$ cat src/rtl/note_seq_pkg.sv
// Shared types and constants for the note sequencer: FSM states, rest tone, pair width.
package note_seq_pkg;

    typedef enum logic [1:0] {
        StIdle,
        StLoad,
        StPlay,
        StGap
    } state_e;

    localparam logic [7:0]  REST_TONE = 8'h00;
    localparam int unsigned PAIR_W    = 16;

endpackage

$ cat src/rtl/note_fifo.sv
// Synchronous FIFO of {tone, duration} pairs with simultaneous push/pop and flush.
module note_fifo
    import note_seq_pkg::*;
#(
    parameter int unsigned Depth = 16
) (
    input  logic              clk_i,
    input  logic              rst_ni,
    input  logic              flush_i,
    input  logic              push_i,
    input  logic [PAIR_W-1:0] wdata_i,
    input  logic              pop_i,
    output logic [PAIR_W-1:0] rdata_o,
    output logic              full_o,
    output logic              empty_o
);

    localparam int unsigned PtrW = (Depth > 1) ? $clog2(Depth) : 1;
    localparam int unsigned CntW = $clog2(Depth + 1);

    logic [PAIR_W-1:0] mem_q [Depth];
    logic [PtrW-1:0]   wr_ptr_q, rd_ptr_q;
    logic [CntW-1:0]   count_q;
    logic              do_push, do_pop;

    function automatic logic [PtrW-1:0] ptr_inc(input logic [PtrW-1:0] p);
        return (p == PtrW'(Depth - 1)) ? '0 : p + PtrW'(1);
    endfunction

    assign full_o  = (count_q == CntW'(Depth));
    assign empty_o = (count_q == '0);
    assign do_pop  = pop_i & ~empty_o;
    // A push into a full queue is accepted when a pop frees a slot in the same cycle.
    assign do_push = push_i & (~full_o | do_pop);
    assign rdata_o = mem_q[rd_ptr_q];

    always_ff @(posedge clk_i or negedge rst_ni) begin
        if (!rst_ni) begin
            wr_ptr_q <= '0;
            rd_ptr_q <= '0;
            count_q  <= '0;
        end else if (flush_i) begin
            wr_ptr_q <= '0;
            rd_ptr_q <= '0;
            count_q  <= '0;
        end else begin
            if (do_push) wr_ptr_q <= ptr_inc(wr_ptr_q);
            if (do_pop)  rd_ptr_q <= ptr_inc(rd_ptr_q);
            if (do_push && !do_pop)      count_q <= count_q + CntW'(1);
            else if (do_pop && !do_push) count_q <= count_q - CntW'(1);
        end
    end

    always_ff @(posedge clk_i) begin
        if (do_push && !flush_i) mem_q[wr_ptr_q] <= wdata_i;
    end

endmodule

$ cat src/rtl/note_sequencer.sv
// Assembles UART tone/duration byte pairs into a queue and plays them on a beeper,
// with ms-tick timing, pause, flush and an optional inter-note gap.
module note_sequencer
    import note_seq_pkg::*;
#(
    parameter int unsigned CLK_FREQ   = 12000000,
    parameter int unsigned UNIT_MS    = 10,
    parameter int unsigned FIFO_DEPTH = 16,
    parameter int unsigned GAP_MS     = 5
) (
    input  logic       sys_clk,
    input  logic       sys_rst_n,
    input  logic       uart_done,
    input  logic [7:0] uart_data,
    input  logic       pause,
    input  logic       flush,
    output logic       tone_en,
    output logic [7:0] music_tone,
    output logic       playing,
    output logic       fifo_full,
    output logic       overflow
);

    localparam int unsigned TickDiv = CLK_FREQ / 1000;
    localparam int unsigned TickW   = (TickDiv > 1) ? $clog2(TickDiv) : 1;
    localparam int unsigned DurW    = $clog2(255 * UNIT_MS + 1);
    localparam int unsigned GapW    = (GAP_MS > 0) ? $clog2(GAP_MS + 1) : 1;

    state_e              state_q, state_d;
    logic                phase_q;
    logic [7:0]          tone_byte_q;
    logic                pend_q;
    logic [PAIR_W-1:0]   pend_data_q;
    logic                overflow_q;
    logic [TickW-1:0]    tick_cnt_q, tick_cnt_d;
    logic [DurW-1:0]     dur_cnt_q, dur_cnt_d;
    logic [GapW-1:0]     gap_cnt_q, gap_cnt_d;
    logic [7:0]          music_tone_q, music_tone_d;
    logic                tone_en_q, tone_en_d;
    logic                tick;
    logic                fifo_pop, fifo_push, fifo_empty, fifo_full_w;
    logic [PAIR_W-1:0]   fifo_head;

    assign fifo_push = pend_q & (~fifo_full_w | fifo_pop);

    // Byte pairing: the completed pair is staged one cycle before it reaches the queue.
    always_ff @(posedge sys_clk or negedge sys_rst_n) begin
        if (!sys_rst_n) begin
            phase_q     <= 1'b0;
            tone_byte_q <= '0;
            pend_q      <= 1'b0;
            pend_data_q <= '0;
            overflow_q  <= 1'b0;
        end else if (flush) begin
            phase_q    <= 1'b0;
            pend_q     <= 1'b0;
            overflow_q <= 1'b0;
        end else begin
            pend_q     <= 1'b0;
            overflow_q <= pend_q & ~fifo_push;
            if (uart_done) begin
                if (!phase_q) begin
                    tone_byte_q <= uart_data;
                    phase_q     <= 1'b1;
                end else begin
                    phase_q <= 1'b0;
                    if (uart_data != 8'd0) begin
                        pend_q      <= 1'b1;
                        pend_data_q <= {tone_byte_q, uart_data};
                    end
                end
            end
        end
    end

    note_fifo #(
        .Depth (FIFO_DEPTH)
    ) u_fifo (
        .clk_i   (sys_clk),
        .rst_ni  (sys_rst_n),
        .flush_i (flush),
        .push_i  (fifo_push),
        .wdata_i (pend_data_q),
        .pop_i   (fifo_pop),
        .rdata_o (fifo_head),
        .full_o  (fifo_full_w),
        .empty_o (fifo_empty)
    );

    assign tick = ~pause & (tick_cnt_q == TickW'(TickDiv - 1));

    always_comb begin
        tick_cnt_d = tick_cnt_q;
        if (state_q == StLoad) tick_cnt_d = '0;
        else if (tick)         tick_cnt_d = '0;
        else if (!pause)       tick_cnt_d = tick_cnt_q + TickW'(1);
    end

    always_comb begin
        state_d      = state_q;
        music_tone_d = music_tone_q;
        dur_cnt_d    = dur_cnt_q;
        gap_cnt_d    = gap_cnt_q;
        fifo_pop     = 1'b0;
        unique case (state_q)
            StIdle: begin
                if (!fifo_empty && !pause) state_d = StLoad;
            end
            StLoad: begin
                fifo_pop     = 1'b1;
                music_tone_d = fifo_head[15:8];
                dur_cnt_d    = DurW'(fifo_head[7:0]) * DurW'(UNIT_MS);
                state_d      = StPlay;
            end
            StPlay: begin
                if (tick) begin
                    dur_cnt_d = dur_cnt_q - DurW'(1);
                    if (dur_cnt_q == DurW'(1)) begin
                        if (GAP_MS != 0) begin
                            state_d   = StGap;
                            gap_cnt_d = GapW'(GAP_MS);
                        end else begin
                            state_d = fifo_empty ? StIdle : StLoad;
                        end
                    end
                end
            end
            StGap: begin
                if (tick) begin
                    gap_cnt_d = gap_cnt_q - GapW'(1);
                    if (gap_cnt_q == GapW'(1)) state_d = fifo_empty ? StIdle : StLoad;
                end
            end
            default: state_d = StIdle;
        endcase
        if (flush) begin
            state_d      = StIdle;
            music_tone_d = REST_TONE;
            dur_cnt_d    = '0;
            gap_cnt_d    = '0;
            fifo_pop     = 1'b0;
        end
        tone_en_d = (state_d == StPlay) & (music_tone_d != REST_TONE) & ~pause;
    end

    always_ff @(posedge sys_clk or negedge sys_rst_n) begin
        if (!sys_rst_n) begin
            state_q      <= StIdle;
            tick_cnt_q   <= '0;
            dur_cnt_q    <= '0;
            gap_cnt_q    <= '0;
            music_tone_q <= REST_TONE;
            tone_en_q    <= 1'b0;
        end else begin
            state_q      <= state_d;
            tick_cnt_q   <= tick_cnt_d;
            dur_cnt_q    <= dur_cnt_d;
            gap_cnt_q    <= gap_cnt_d;
            music_tone_q <= music_tone_d;
            tone_en_q    <= tone_en_d;
        end
    end

    assign tone_en    = tone_en_q;
    assign music_tone = music_tone_q;
    assign playing    = (state_q != StIdle);
    assign fifo_full  = fifo_full_w;
    assign overflow   = overflow_q;

endmodule
$ cat config.mk
export PLATFORM = asap7
export DESIGN_NAME = note_sequencer
export DESIGN_NICKNAME = d
export VERILOG_FILES = /design/src/rtl/note_seq_pkg.sv /design/src/rtl/note_fifo.sv /design/src/rtl/note_sequencer.sv
export SDC_FILE = /design/constraint.sdc
export NUM_CORES = 1
export LEC_CHECK = 0
export ABC_AREA = 1
export BUFFER_PORTS_ARGS = -buffer_cell BUFx4_ASAP7_75t_R
export CAP_MARGIN = 20
export CORE_ASPECT_RATIO = 1.75
export CORE_MARGIN = 1
export CORE_UTILIZATION = 50
export CORNER = WC
export DETAILED_ROUTE_END_ITERATION = 10
export PLACE_DENSITY = 0.68
export SLEW_MARGIN = 5
export SYNTH_ARGS = -nofsm -noshare
export SYNTH_HDL_FRONTEND = slang
export SYNTH_SLANG_ARGS = --single-unit
$ cat constraint.sdc
# times in ps, capacitances in fF
create_clock -name sys_clk -period 1310 [get_ports sys_clk]
set_input_delay 131 -clock sys_clk [delete_from_list [all_inputs] [get_ports sys_clk]]
set_output_delay 131 -clock sys_clk [all_outputs]
set_load 3 [all_outputs]
==> results.py, run 1 <==
metrics = {
    "outcome": {
        "status": "finished clean",
    },
    "worst_setup_path": {
        "crit_type": "register to register",
        "crit_chain": "BUFx5, BUFx5, NAND2x1, INVx1, OAI21x1, AOI21x1, OAI21x1, NAND2x1, OAI21x1, INVx1, AND3x1, FAx1, AOI21x1, NAND2x2, NAND2x1, XNOR2x1, OAI21x1, NAND2x2",
        "crit_family": "buffers and inverters",
        "crit_path_max_incr_delay_ps": 136,
        "cpMostUsedCell": "OAI21x1",
        "end_kind": "register",
        "cp.arrival_ps": 1071,
        "critical_path_required_ps": 1403,
        "r2r-start": "u_fifo.rd_ptr_q[0]",
        "slowest_stage": "DFFASRHQNx1",
        "rr_endpoint": "dur_cnt_q[8]",
        "r2r_cells": 18,
        "rrSetupSlack_ps": 332,
        "cp_max_fo": 58,
        "worstSetupStartpointType": "register",
        "crit_buf_inv": 4,
    },
    "clocking": {
        "postCtsSetupBuffers": 0,
        "clkTransAtPathRegs_ps": 25,
        "clk_path_buf_depth": 3,
        "tritoncts": "done",
        "htree_levels": 1,
        "clk_latency_ps": 128,
        "cts_root_buffer": "BUFx8",
        "cts_num_sinks": 336,
        "post_cts_resize_count": 0,
        "hold_buffers": 0,
        "cts_made_buffers": 18,
    },
    "routing": {
        "drt_iter0_drc": 307,
        "drcViolationCount": 0,
        "drt-wirelength-per-cell_um": 2.39,
        "dr_total_vias": 16200,
        "viasPerCell": 7.34,
        "first_pass_iters": 4,
        "routed_wl_um": 5270,
        "ant_nets": 0,
    },
    "yosys": {
        "synth.distinct_cells": 45,
        "yosysTopAreaCell": "DFFHQNx1",
        "async_flop_share": 0.238,
        "yosysMostFrequentCell": "NOR2x1",
        "netlist_area_um2": 256,
        "syn_inst": 1971,
        "synth.area.top_cells": "DFFHQNx1 29%, NOR2x1 14%, AO21x1 12%, DFFASRHQNx1 12%, OAI21x1 5.1%",
        "yosys_warnings": 1,
        "synthFlopType": "DFFHQNx1",
        "avgSynthCellArea_um2": 0.130,
        "synth_top_area_frac": 0.292,
        "synth-seq-area-share": 0.410,
        "yosys_register_bits": 336,
        "synth_common_cells": "424 x NOR2x1, 347 x AO21x1, 256 x DFFHQNx1",
    },
    "timing": {
        "hold_viol": 0,
        "worstMarginPinSlew_ps": 265,
        "post-route-period-util": 0.747,
        "finClkSkew_ps": 13.7,
        "setup_viol": 0,
        "min_period_ps": 978,
        "finalSetupTns_ps": 0,
        "finalWorstSetupSlack_ps": 332,
        "timing.hold.ws_ps": 48.8,
        "slew_headroom": 0.173,
        "slew_violations": 0,
        "fmax_mhz": 1020,
        "rsz0062_at_grt": "no",
    },
    "placement": {
        "routabilityCongestion": 0.560,
        "place_inst": 2174,
        "dpl_cell_area_um2": 256,
        "dp_hpwl_um": 3570,
        "portBuffers": 24,
        "dp_slack_ps": 342,
    },
    "floorplanning": {
        "io_pins": 25,
        "core.rowCount": 110,
        "die_area_um2": 610,
        "start_util": 0.505,
        "die_y_um": 31.9,
        "coreArea_um2": 507,
        "die_w_um": 19.1,
    },
    "final_layout": {
        "drive_gt1_frac": 0.117,
        "diodes": 0,
        "stdcell_count": 2206,
        "syn_to_final_growth_pct": 3.07,
        "final_area_um2": 264,
        "fin_nets": 1990,
    },
    "hold_path": {
        "hold_path.startpoint": "uart_data[0]",
        "hold_end": "tone_byte_q[0]",
        "min_path_type": "input port to register",
        "holdPathStages": 2,
    },
    "power_and_ir_drop": {
        "ir_drop_uv": 1010,
        "leakagePower_nw": 2920,
        "power_density_nw_per_um2": 2550,
    },
    "grt": {
        "grtUsageTotal": 0.103,
        "grt_start_max_net_pins": 68,
        "grt-ovfl-total": 0,
        "first_global_vias": 15200,
        "grt_pass1_wl_um": 8080,
    },
    "run": {
        "max_cap_viol_count": 0,
    },
}
-- cell families after synthesis --
| logic type | count (synthesis) | share of synthesized area |
|---|---|---|
| AOI/OAI and AO/OA | 649 | 0.263 |
| and+or+nand+nor | 644 | 0.228 |
| DFF | 336 | 0.410 |
| buffers and inverters | 322 | 0.0865 |
| xor gates and xnor gates | 16 | 0.0101 |
| adders and majority gates | 3 | 0.00239 |
| other | 1 | 0.000171 |
-- flip-flops by register name, summed over array words and instances (netlist names) --
name and count:
tone_byte_q 8, overflow 1, dur_cnt_q 12, gap_cnt_q 3, u_fifo.count_q 5, u_fifo.wr_ptr_q 4, u_fifo.mem_q 256, pend_data_q 16
tick_cnt_q 14, tone_en 1, u_fifo.rd_ptr_q 4, pend_q 1, phase_q 1, state_q 2, music_tone 8
-- worst reg2reg max path, stage delays in order (launching register included) --
cell         delay [ps]
DFFASRHQNx1         136
BUFx5               127
BUFx5               153
NAND2x1              59
INVx1                23
OAI21x1              18
AOI21x1              24
OAI21x1              26
NAND2x1              40
OAI21x1              40
INVx1                31
AND3x1               48
FAx1                 38
AOI21x1              52
NAND2x2              25
NAND2x1              26
XNOR2x1              36
OAI21x1              24
NAND2x2              22
-- layout by cell type, fill, tap and decap left out, drive strengths merged, types with 5 or more instances in the layout --
cell type and instances:
AO221 17, OA221 10, TIEHI 80, AND5 5, OAI22 5, OA21 43
AND3 37, NOR2 438, AOI21 88, OA211 6, OR3 17, AND2 43
AO21 347, OR4 5, INV 187, AO32 10, NAND2 92, XOR2 13
DFFHQN 256, DFFASRHQN 80, BUF 70, OA22 7, OAI21 111
-- where the power goes --
group,internal (W),total [W],switching [W]
clock network,0.0000889,0.000172,0.0000827
logic,0.0000940,0.000225,0.000130
registers,0.000255,0.000274,0.0000177
-- stage by stage --
| step | utilization | power (W) |
|---|---|---|
| finish | 0.520 | 0.000671 |
| global route | 0.520 | 0.000692 |
| CTS | 0.520 | 0.000674 |
| detailed placement | 0.505 | 0.000507 |
| global placement | 0.505 | 0.000504 |
| floorplan | - | 0.000483 |
-- worst max-delay path by stage --
| stage | slack (ps) | endpoint | cells past startpoint | start |
|---|---|---|---|---|
| global route | 297 | dur_cnt_q[8] | 18 | u_fifo.rd_ptr_q[0] |
| floorplan | 615 | dur_cnt_q[8] | 20 | u_fifo.rd_ptr_q[0] |
| finish | 332 | dur_cnt_q[8] | 18 | u_fifo.rd_ptr_q[0] |
| detailed placement | 342 | dur_cnt_q[8] | 18 | u_fifo.rd_ptr_q[0] |
| global placement | 354 | dur_cnt_q[8] | 18 | u_fifo.rd_ptr_q[0] |
| CTS | 339 | dur_cnt_q[8] | 18 | u_fifo.rd_ptr_q[0] |
-- routing by layer --
metal	vias to the layer above	global-route usage	wire, um
M7	-	0	0
M6	0	0	0
M5	0	0.0171	100
M4	68	0.0119	293
M3	608	0.251	3040
M2	9166	0.211	1830
M1	6352	-	-
-- area by class of cell --
class	count	area (um2)
repair buffers	46	4.21
inverters	180	8.21
fillers	2674	243
well taps	220	6.42
tie cells	80	3.50
multi-input cells	1312	129
clock inverters	8	0.787
flip-flops and latches	336	105
clock buffers	24	6.88
Power figures use the tool's default switching activity.
==> run 2: changes to the inputs <==
--- a/config.mk
+++ b/config.mk
@@ -13,7 +13,7 @@
 export CORE_UTILIZATION = 50
 export CORNER = WC
 export DETAILED_ROUTE_END_ITERATION = 10
-export PLACE_DENSITY = 0.68
+export PLACE_DENSITY = 0.7
 export SLEW_MARGIN = 5
 export SYNTH_ARGS = -nofsm -noshare
 export SYNTH_HDL_FRONTEND = slang
==> constraint.sdc (replaced) <==
# times in ps, capacitances in fF
create_clock -name sys_clk -period 850 [get_ports sys_clk]
set_input_delay 85 -clock sys_clk [delete_from_list [all_inputs] [get_ports sys_clk]]
set_output_delay 85 -clock sys_clk [all_outputs]
set_load 3 [all_outputs]
==> run 2 against run 1 <==
Compared with the run above:
- clock-buffer cell count fell by 1
- combinational power rose by 54%
- die area did not move
- setup slack got worse by 250 ps
- cell count rose by 1.5%
- clock power rose by 51%
- sequential power rose by 54%
==> results.py, run 2 (same netlist as run 1, synthesis figures left out) <==
metrics = {
    "routing": {
        "drt-wirelength-per-cell_um": 2.36,
        "drcViolationCount": 0,
        "first_pass_iters": 4,
        "viasPerCell": 7.35,
        "drt_iter0_drc": 297,
        "ant_nets": 0,
        "dr_total_vias": 16500,
        "routed_wl_um": 5290,
    },
    "timing": {
        "worstMarginPinSlew_ps": 246,
        "post-route-period-util": 0.902,
        "fmax_mhz": 1300,
        "hold_viol": 0,
        "setup_viol": 0,
        "min_period_ps": 767,
        "rsz0062_at_grt": "no",
        "finalSetupTns_ps": 0,
        "slew_violations": 0,
        "finClkSkew_ps": 13.7,
        "slew_headroom": 0.230,
    },
    "outcome": {
        "status": "finished clean",
    },
    "clocking": {
        "hold_buffers": 5,
        "tritoncts": "done",
        "cts_num_sinks": 336,
        "cts_root_buffer": "BUFx8",
        "clk_latency_ps": 129,
        "clk_path_buf_depth": 3,
        "cts_made_buffers": 18,
        "htree_levels": 1,
        "post_cts_resize_count": 0,
        "postCtsSetupBuffers": 0,
        "clkTransAtPathRegs_ps": 27,
    },
    "worst_setup_path": {
        "cp.arrival_ps": 859,
        "end_kind": "register",
        "r2r-start": "u_fifo.rd_ptr_q[0]",
        "rr_endpoint": "dur_cnt_q[8]",
        "crit_type": "register to register",
        "worstSetupStartpointType": "register",
        "critical_path_required_ps": 942,
        "r2r_cells": 19,
        "cp_max_fo": 15,
        "rrSetupSlack_ps": 83,
    },
    "final_layout": {
        "final_common_cell": "NOR2x1",
        "drive_gt1_frac": 0.132,
        "final_cell_mix": "424 x NOR2x1, 347 x AO21x1, 256 x DFFHQNx1, 172 x INVx1, 111 x OAI21x1",
        "fillers": 2531,
        "top_register": "u_fifo.mem_q",
        "stdcell_count": 2238,
        "reg_top3": "u_fifo.mem_q: 256 flops, pend_data_q: 16 flops, tick_cnt_q: 14 flops",
        "diodes": 0,
        "fin_nets": 2022,
        "largest_reg_flops": 256,
        "syn_to_final_growth_pct": 4.42,
    },
    "placement": {
        "routabilityCongestion": 0.603,
        "place_inst": 2196,
        "portBuffers": 24,
        "dp_hpwl_um": 3650,
    },
    "grt": {
        "grt-ovfl-total": 0,
        "grt_pass1_wl_um": 8170,
        "first_global_vias": 15400,
        "grtUsageTotal": 0.104,
        "grt_start_max_net_pins": 69,
    },
    "floorplanning": {
        "die_area_um2": 610,
        "coreArea_um2": 507,
        "core.rowCount": 110,
        "die_w_um": 19.1,
        "die_y_um": 31.9,
        "io_pins": 25,
        "start_util": 0.505,
    },
    "run": {
        "max_cap_viol_count": 0,
    },
    "power_and_ir_drop": {
        "power_density_nw_per_um2": 3840,
        "ir_drop_uv": 1550,
        "leakagePower_nw": 3030,
    },
    "hold_path": {
        "hold_path.startpoint": "pause",
        "hold_end": "tick_cnt_q[0]",
        "holdPathStages": 3,
        "min_path_type": "input port to register",
    },
}
-- run 2: changes by cell type in the layout (fill, tap and decap cells not counted), sizes merged --
cell	change
BUF	+31
INV	-1
CKINVDC	+2
-- run 2: worst max-delay path: stages, from the launching register on --
cell,delay (ps)
DFFASRHQNx1,100
BUFx6f,48
BUFx3,60
NOR2x1,24
INVx1,17
AOI21x1,24
INVx1,21
AOI21x1,22
OAI21x1,22
NAND2x1,39
OAI21x1,44
INVx1,33
AND3x1,48
FAx1,37
AOI21x1,53
NAND2x2,26
NAND2x1,26
XNOR2x1,36
OAI21x1,24
NAND2x2,19
-- run 2: power breakdown --
group	internal, W	switching [W]	leakage (nW)
clock network	0.000127	0.000132	151
registers	0.000394	0.0000267	996
logic	0.000145	0.000199	1880
total	0.000666	0.000357	3030
-- run 2: cell type report --
type,count,area [um2],share of cell area
tie,80,3.50,0.0131
clock inverter,9,1.53,0.00573
multi-input combinational,1312,129,0.482
inverter,180,8.21,0.0307
clock buffer,23,6.28,0.0235
tap,220,6.42,0.0240
timing repair buffer,78,7.54,0.0282
sequential,336,105,0.393
-- run 2: worst max path at each step --
stage                            start       endpoint
detailed placement  u_fifo.rd_ptr_q[1]  dur_cnt_q[10]
floorplan           u_fifo.rd_ptr_q[0]   dur_cnt_q[8]
finish              u_fifo.rd_ptr_q[0]   dur_cnt_q[8]
global route        u_fifo.rd_ptr_q[0]  dur_cnt_q[10]
global placement    u_fifo.rd_ptr_q[0]   dur_cnt_q[8]
CTS                 u_fifo.rd_ptr_q[1]  dur_cnt_q[10]
-- run 2: routing by layer --
metal,global-route usage,vias up,wire (um)
M1,-,6416,-
M2,0.218,9262,1840
M3,0.246,719,2960
M4,0.0105,54,356
M5,0.0214,0,131
M6,0,0,0
M7,0,-,0
-- run 2: per-stage QoR --
step	utilization	cell area, um2	setup slack (ps)	power (W)	hold slack (ps)
after detailed placement	0.510	259	92.8	0.000778	85.5
after floorplan	-	259	155	0.000742	56.8
after global placement	0.510	259	96.6	0.000775	83.9
final	0.527	267	83.3	0.00103	10.4
after CTS	0.526	267	88.7	0.00103	0.0564
after global routing	0.527	267	54.0	0.00106	5.46
==> run 3: changes to the inputs <==
--- a/config.mk
+++ b/config.mk
@@ -17,4 +17,6 @@
 export SLEW_MARGIN = 5
 export SYNTH_ARGS = -nofsm -noshare
 export SYNTH_HDL_FRONTEND = slang
+export SYNTH_HIERARCHICAL = 1
+export SYNTH_MINIMUM_KEEP_SIZE = 0
 export SYNTH_SLANG_ARGS = --single-unit
==> run 3 against run 2 <==
Compared with the run above:
- synthesized cell count decreased by 7.8%
- critical path type unchanged
- first-iteration DRC count decreased by 19%
- cell area decreased by 0.94%
- wire length decreased by 7.5%
- non-clock buffer count increased by 8
- sequential power about the same
- highest routed layer unchanged
- total power decreased by 0.63%
==> results.py, run 3 <==
metrics = {
    "timing": {
        "slew_headroom": 0.126,
        "finalSetupTns_ps": 0,
        "hold_viol": 0,
        "slew_violations": 0,
        "setup_viol": 0,
        "min_period_ps": 770,
        "worstMarginPinSlew_ps": 280,
        "rsz0062_at_grt": "no",
        "fmax_mhz": 1300,
        "post-route-period-util": 0.906,
        "finClkSkew_ps": 13.1,
    },
    "clocking": {
        "htree_levels": 1,
        "cts_num_sinks": 336,
        "clk_latency_ps": 127,
        "cts_made_buffers": 18,
        "clk_path_buf_depth": 3,
        "clkTransAtPathRegs_ps": 26,
        "postCtsSetupBuffers": 0,
        "hold_buffers": 4,
        "post_cts_resize_count": 0,
        "tritoncts": "done",
        "cts_root_buffer": "BUFx8",
    },
    "final_layout": {
        "top_register": "u_fifo/mem_q",
        "final_common_cell": "OAI21x1",
        "largest_reg_flops": 256,
        "syn_to_final_growth_pct": 2.39,
        "final_cell_mix": "276 x OAI21x1, 256 x DFFHQNx1, 247 x NAND2x1, 243 x AO21x1, 104 x AOI21x1",
        "fin_nets": 1870,
        "drive_gt1_frac": 0.163,
        "reg_top3": "u_fifo/mem_q: 256 flops, pend_data_q: 16 flops, tick_cnt_q: 14 flops",
        "stdcell_count": 2088,
        "diodes": 0,
        "fillers": 2628,
    },
    "floorplanning": {
        "core.rowCount": 111,
        "coreArea_um2": 513,
        "die_area_um2": 615,
        "die_y_um": 32.1,
        "die_w_um": 19.2,
        "io_pins": 25,
        "start_util": 0.504,
    },
    "placement": {
        "place_inst": 2047,
        "dp_hpwl_um": 3400,
        "routabilityCongestion": 0.557,
        "portBuffers": 24,
    },
    "routing": {
        "drt-wirelength-per-cell_um": 2.34,
        "first_pass_iters": 4,
        "viasPerCell": 7.47,
        "dr_total_vias": 15600,
        "drcViolationCount": 0,
        "ant_nets": 0,
        "drt_iter0_drc": 241,
        "routed_wl_um": 4890,
    },
    "yosys": {
        "synth_common_cells": "276 x OAI21x1, 256 x DFFHQNx1, 247 x NAND2x1",
        "synth.area.top_cells": "DFFHQNx1 29%, OAI21x1 12%, DFFASRHQNx1 12%, NAND2x1 8.4%, AO21x1 8.2%",
        "yosysTopAreaCell": "DFFHQNx1",
        "netlist_area_um2": 258,
        "syn_inst": 1817,
        "synth_top_area_frac": 0.289,
        "async_flop_share": 0.238,
        "avgSynthCellArea_um2": 0.142,
        "synth.distinct_cells": 40,
        "yosys_register_bits": 336,
        "synth-seq-area-share": 0.406,
        "yosys_warnings": 33,
        "yosysMostFrequentCell": "OAI21x1",
        "synthFlopType": "DFFHQNx1",
    },
    "worst_setup_path": {
        "critical_path_required_ps": 943,
        "cpMostUsedCell": "AOI21x1",
        "crit_chain": "BUFx5, AO21x1, AOI21x1, OR3x1, AO22x1, XNOR2x2, NOR2x1, FAx1, INVx1, AOI21x1, OAI21x1, AOI21x1, AOI21x1, OAI21x1",
        "cp_max_fo": 78,
        "cp-startpoint": "u_fifo/rd_ptr_q[0]",
        "crit_family": "compound AO/OA/AOI/OAI gates",
        "crit_type": "register to register",
        "end_kind": "register",
        "r2r-start": "u_fifo/rd_ptr_q[0]",
        "cp.arrival_ps": 863,
        "slowest_stage": "BUFx5",
        "cp_num_cells": 14,
        "worstSetupStartpointType": "register",
        "crit_path_max_incr_delay_ps": 122,
        "crit_buf_inv": 2,
        "r2r_cells": 14,
    },
    "hold_path": {
        "hold_path.startpoint": "flush",
        "holdPathStages": 2,
        "min_path_type": "input port to register",
    },
    "grt": {
        "grt_start_max_net_pins": 79,
        "grtUsageTotal": 0.0969,
        "grt-ovfl-total": 0,
        "grt_pass1_wl_um": 7670,
        "first_global_vias": 14500,
    },
    "power_and_ir_drop": {
        "leakagePower_nw": 3100,
        "power_density_nw_per_um2": 3850,
        "ir_drop_uv": 2250,
    },
    "run": {
        "max_cap_viol_count": 0,
    },
    "outcome": {
        "status": "finished clean",
    },
}
## run 3: changes by cell type in the layout (fill, tap and decap cells not counted), sizes merged, moves of 17 or more
cell	delta
AO221	-17
INV	-80
OR3	+21
AO21	-104
OA21	-22
NOR2	-363
NAND2	+222
OAI21	+165
## run 3: cells by family after synthesis
logic type | synth area share
AO/OA/AOI/OAI | 0.285
XOR/XNOR | 0.0130
adder cells (fa/ha/maj) | 0.00237
buffers and inverters | 0.0940
flip-flops | 0.406
other | 0.000338
AND/OR/NAND/NOR | 0.200
## run 3: routing by layer
metal,routed length (um),GRT usage,vias to the layer above
M6,0,0,0
M4,317,0.0111,38
M7,0,0,-
M1,-,-,6032
M2,1750,0.211,8957
M3,2750,0.228,561
M5,72,0.0141,0
## run 3: final timing paths
| check | end | slack, ps |
|---|---|---|
| setup / recovery | dur_cnt_q[10] | 80 |
| hold / removal | gap_cnt_q[1] | 8 |
| setup reg to reg | dur_cnt_q[10] | 80 |
| hold reg to reg | u_fifo/mem_q[6][2] | 75 |
| max in group asynchronous | pend_data_q[4] | 619 |
| min in group asynchronous | u_fifo/count_q[2] | 18 |
## run 3: layout make-up
type	count	area, um2	area share
tap	222	6.47	0.0245
sequential	336	105	0.397
tie	80	3.50	0.0132
clock buffer	29	7.17	0.0271
multi-input combinational	1229	129	0.488
inverter	103	4.67	0.0176
clock inverter	3	0.262	0.000992
timing repair buffer	86	8.47	0.0320
## run 3: through the flow
stage	power, W	cell area, um2	hold WS (ps)	worst slack [ps]	util
floorplan	0.000742	262	56.8	141	-
global placement	0.000766	257	74.8	91.3	0.500
detailed placement	0.000770	257	75.5	88.6	0.500
CTS	0.00102	264	0.169	84.2	0.515
global route	0.00105	265	5.37	52.1	0.516
finish	0.00102	265	8.43	80.2	0.516
## run 3: power by group
part / leakage (nW) / internal [W] / switching (W) / total (W)
combinational: 1930 / 0.000143 / 0.000195 / 0.000339
clock: 155 / 0.000138 / 0.000124 / 0.000262
sequential: 1020 / 0.000393 / 0.0000248 / 0.000419
total: 3100 / 0.000673 / 0.000344 / 0.00102
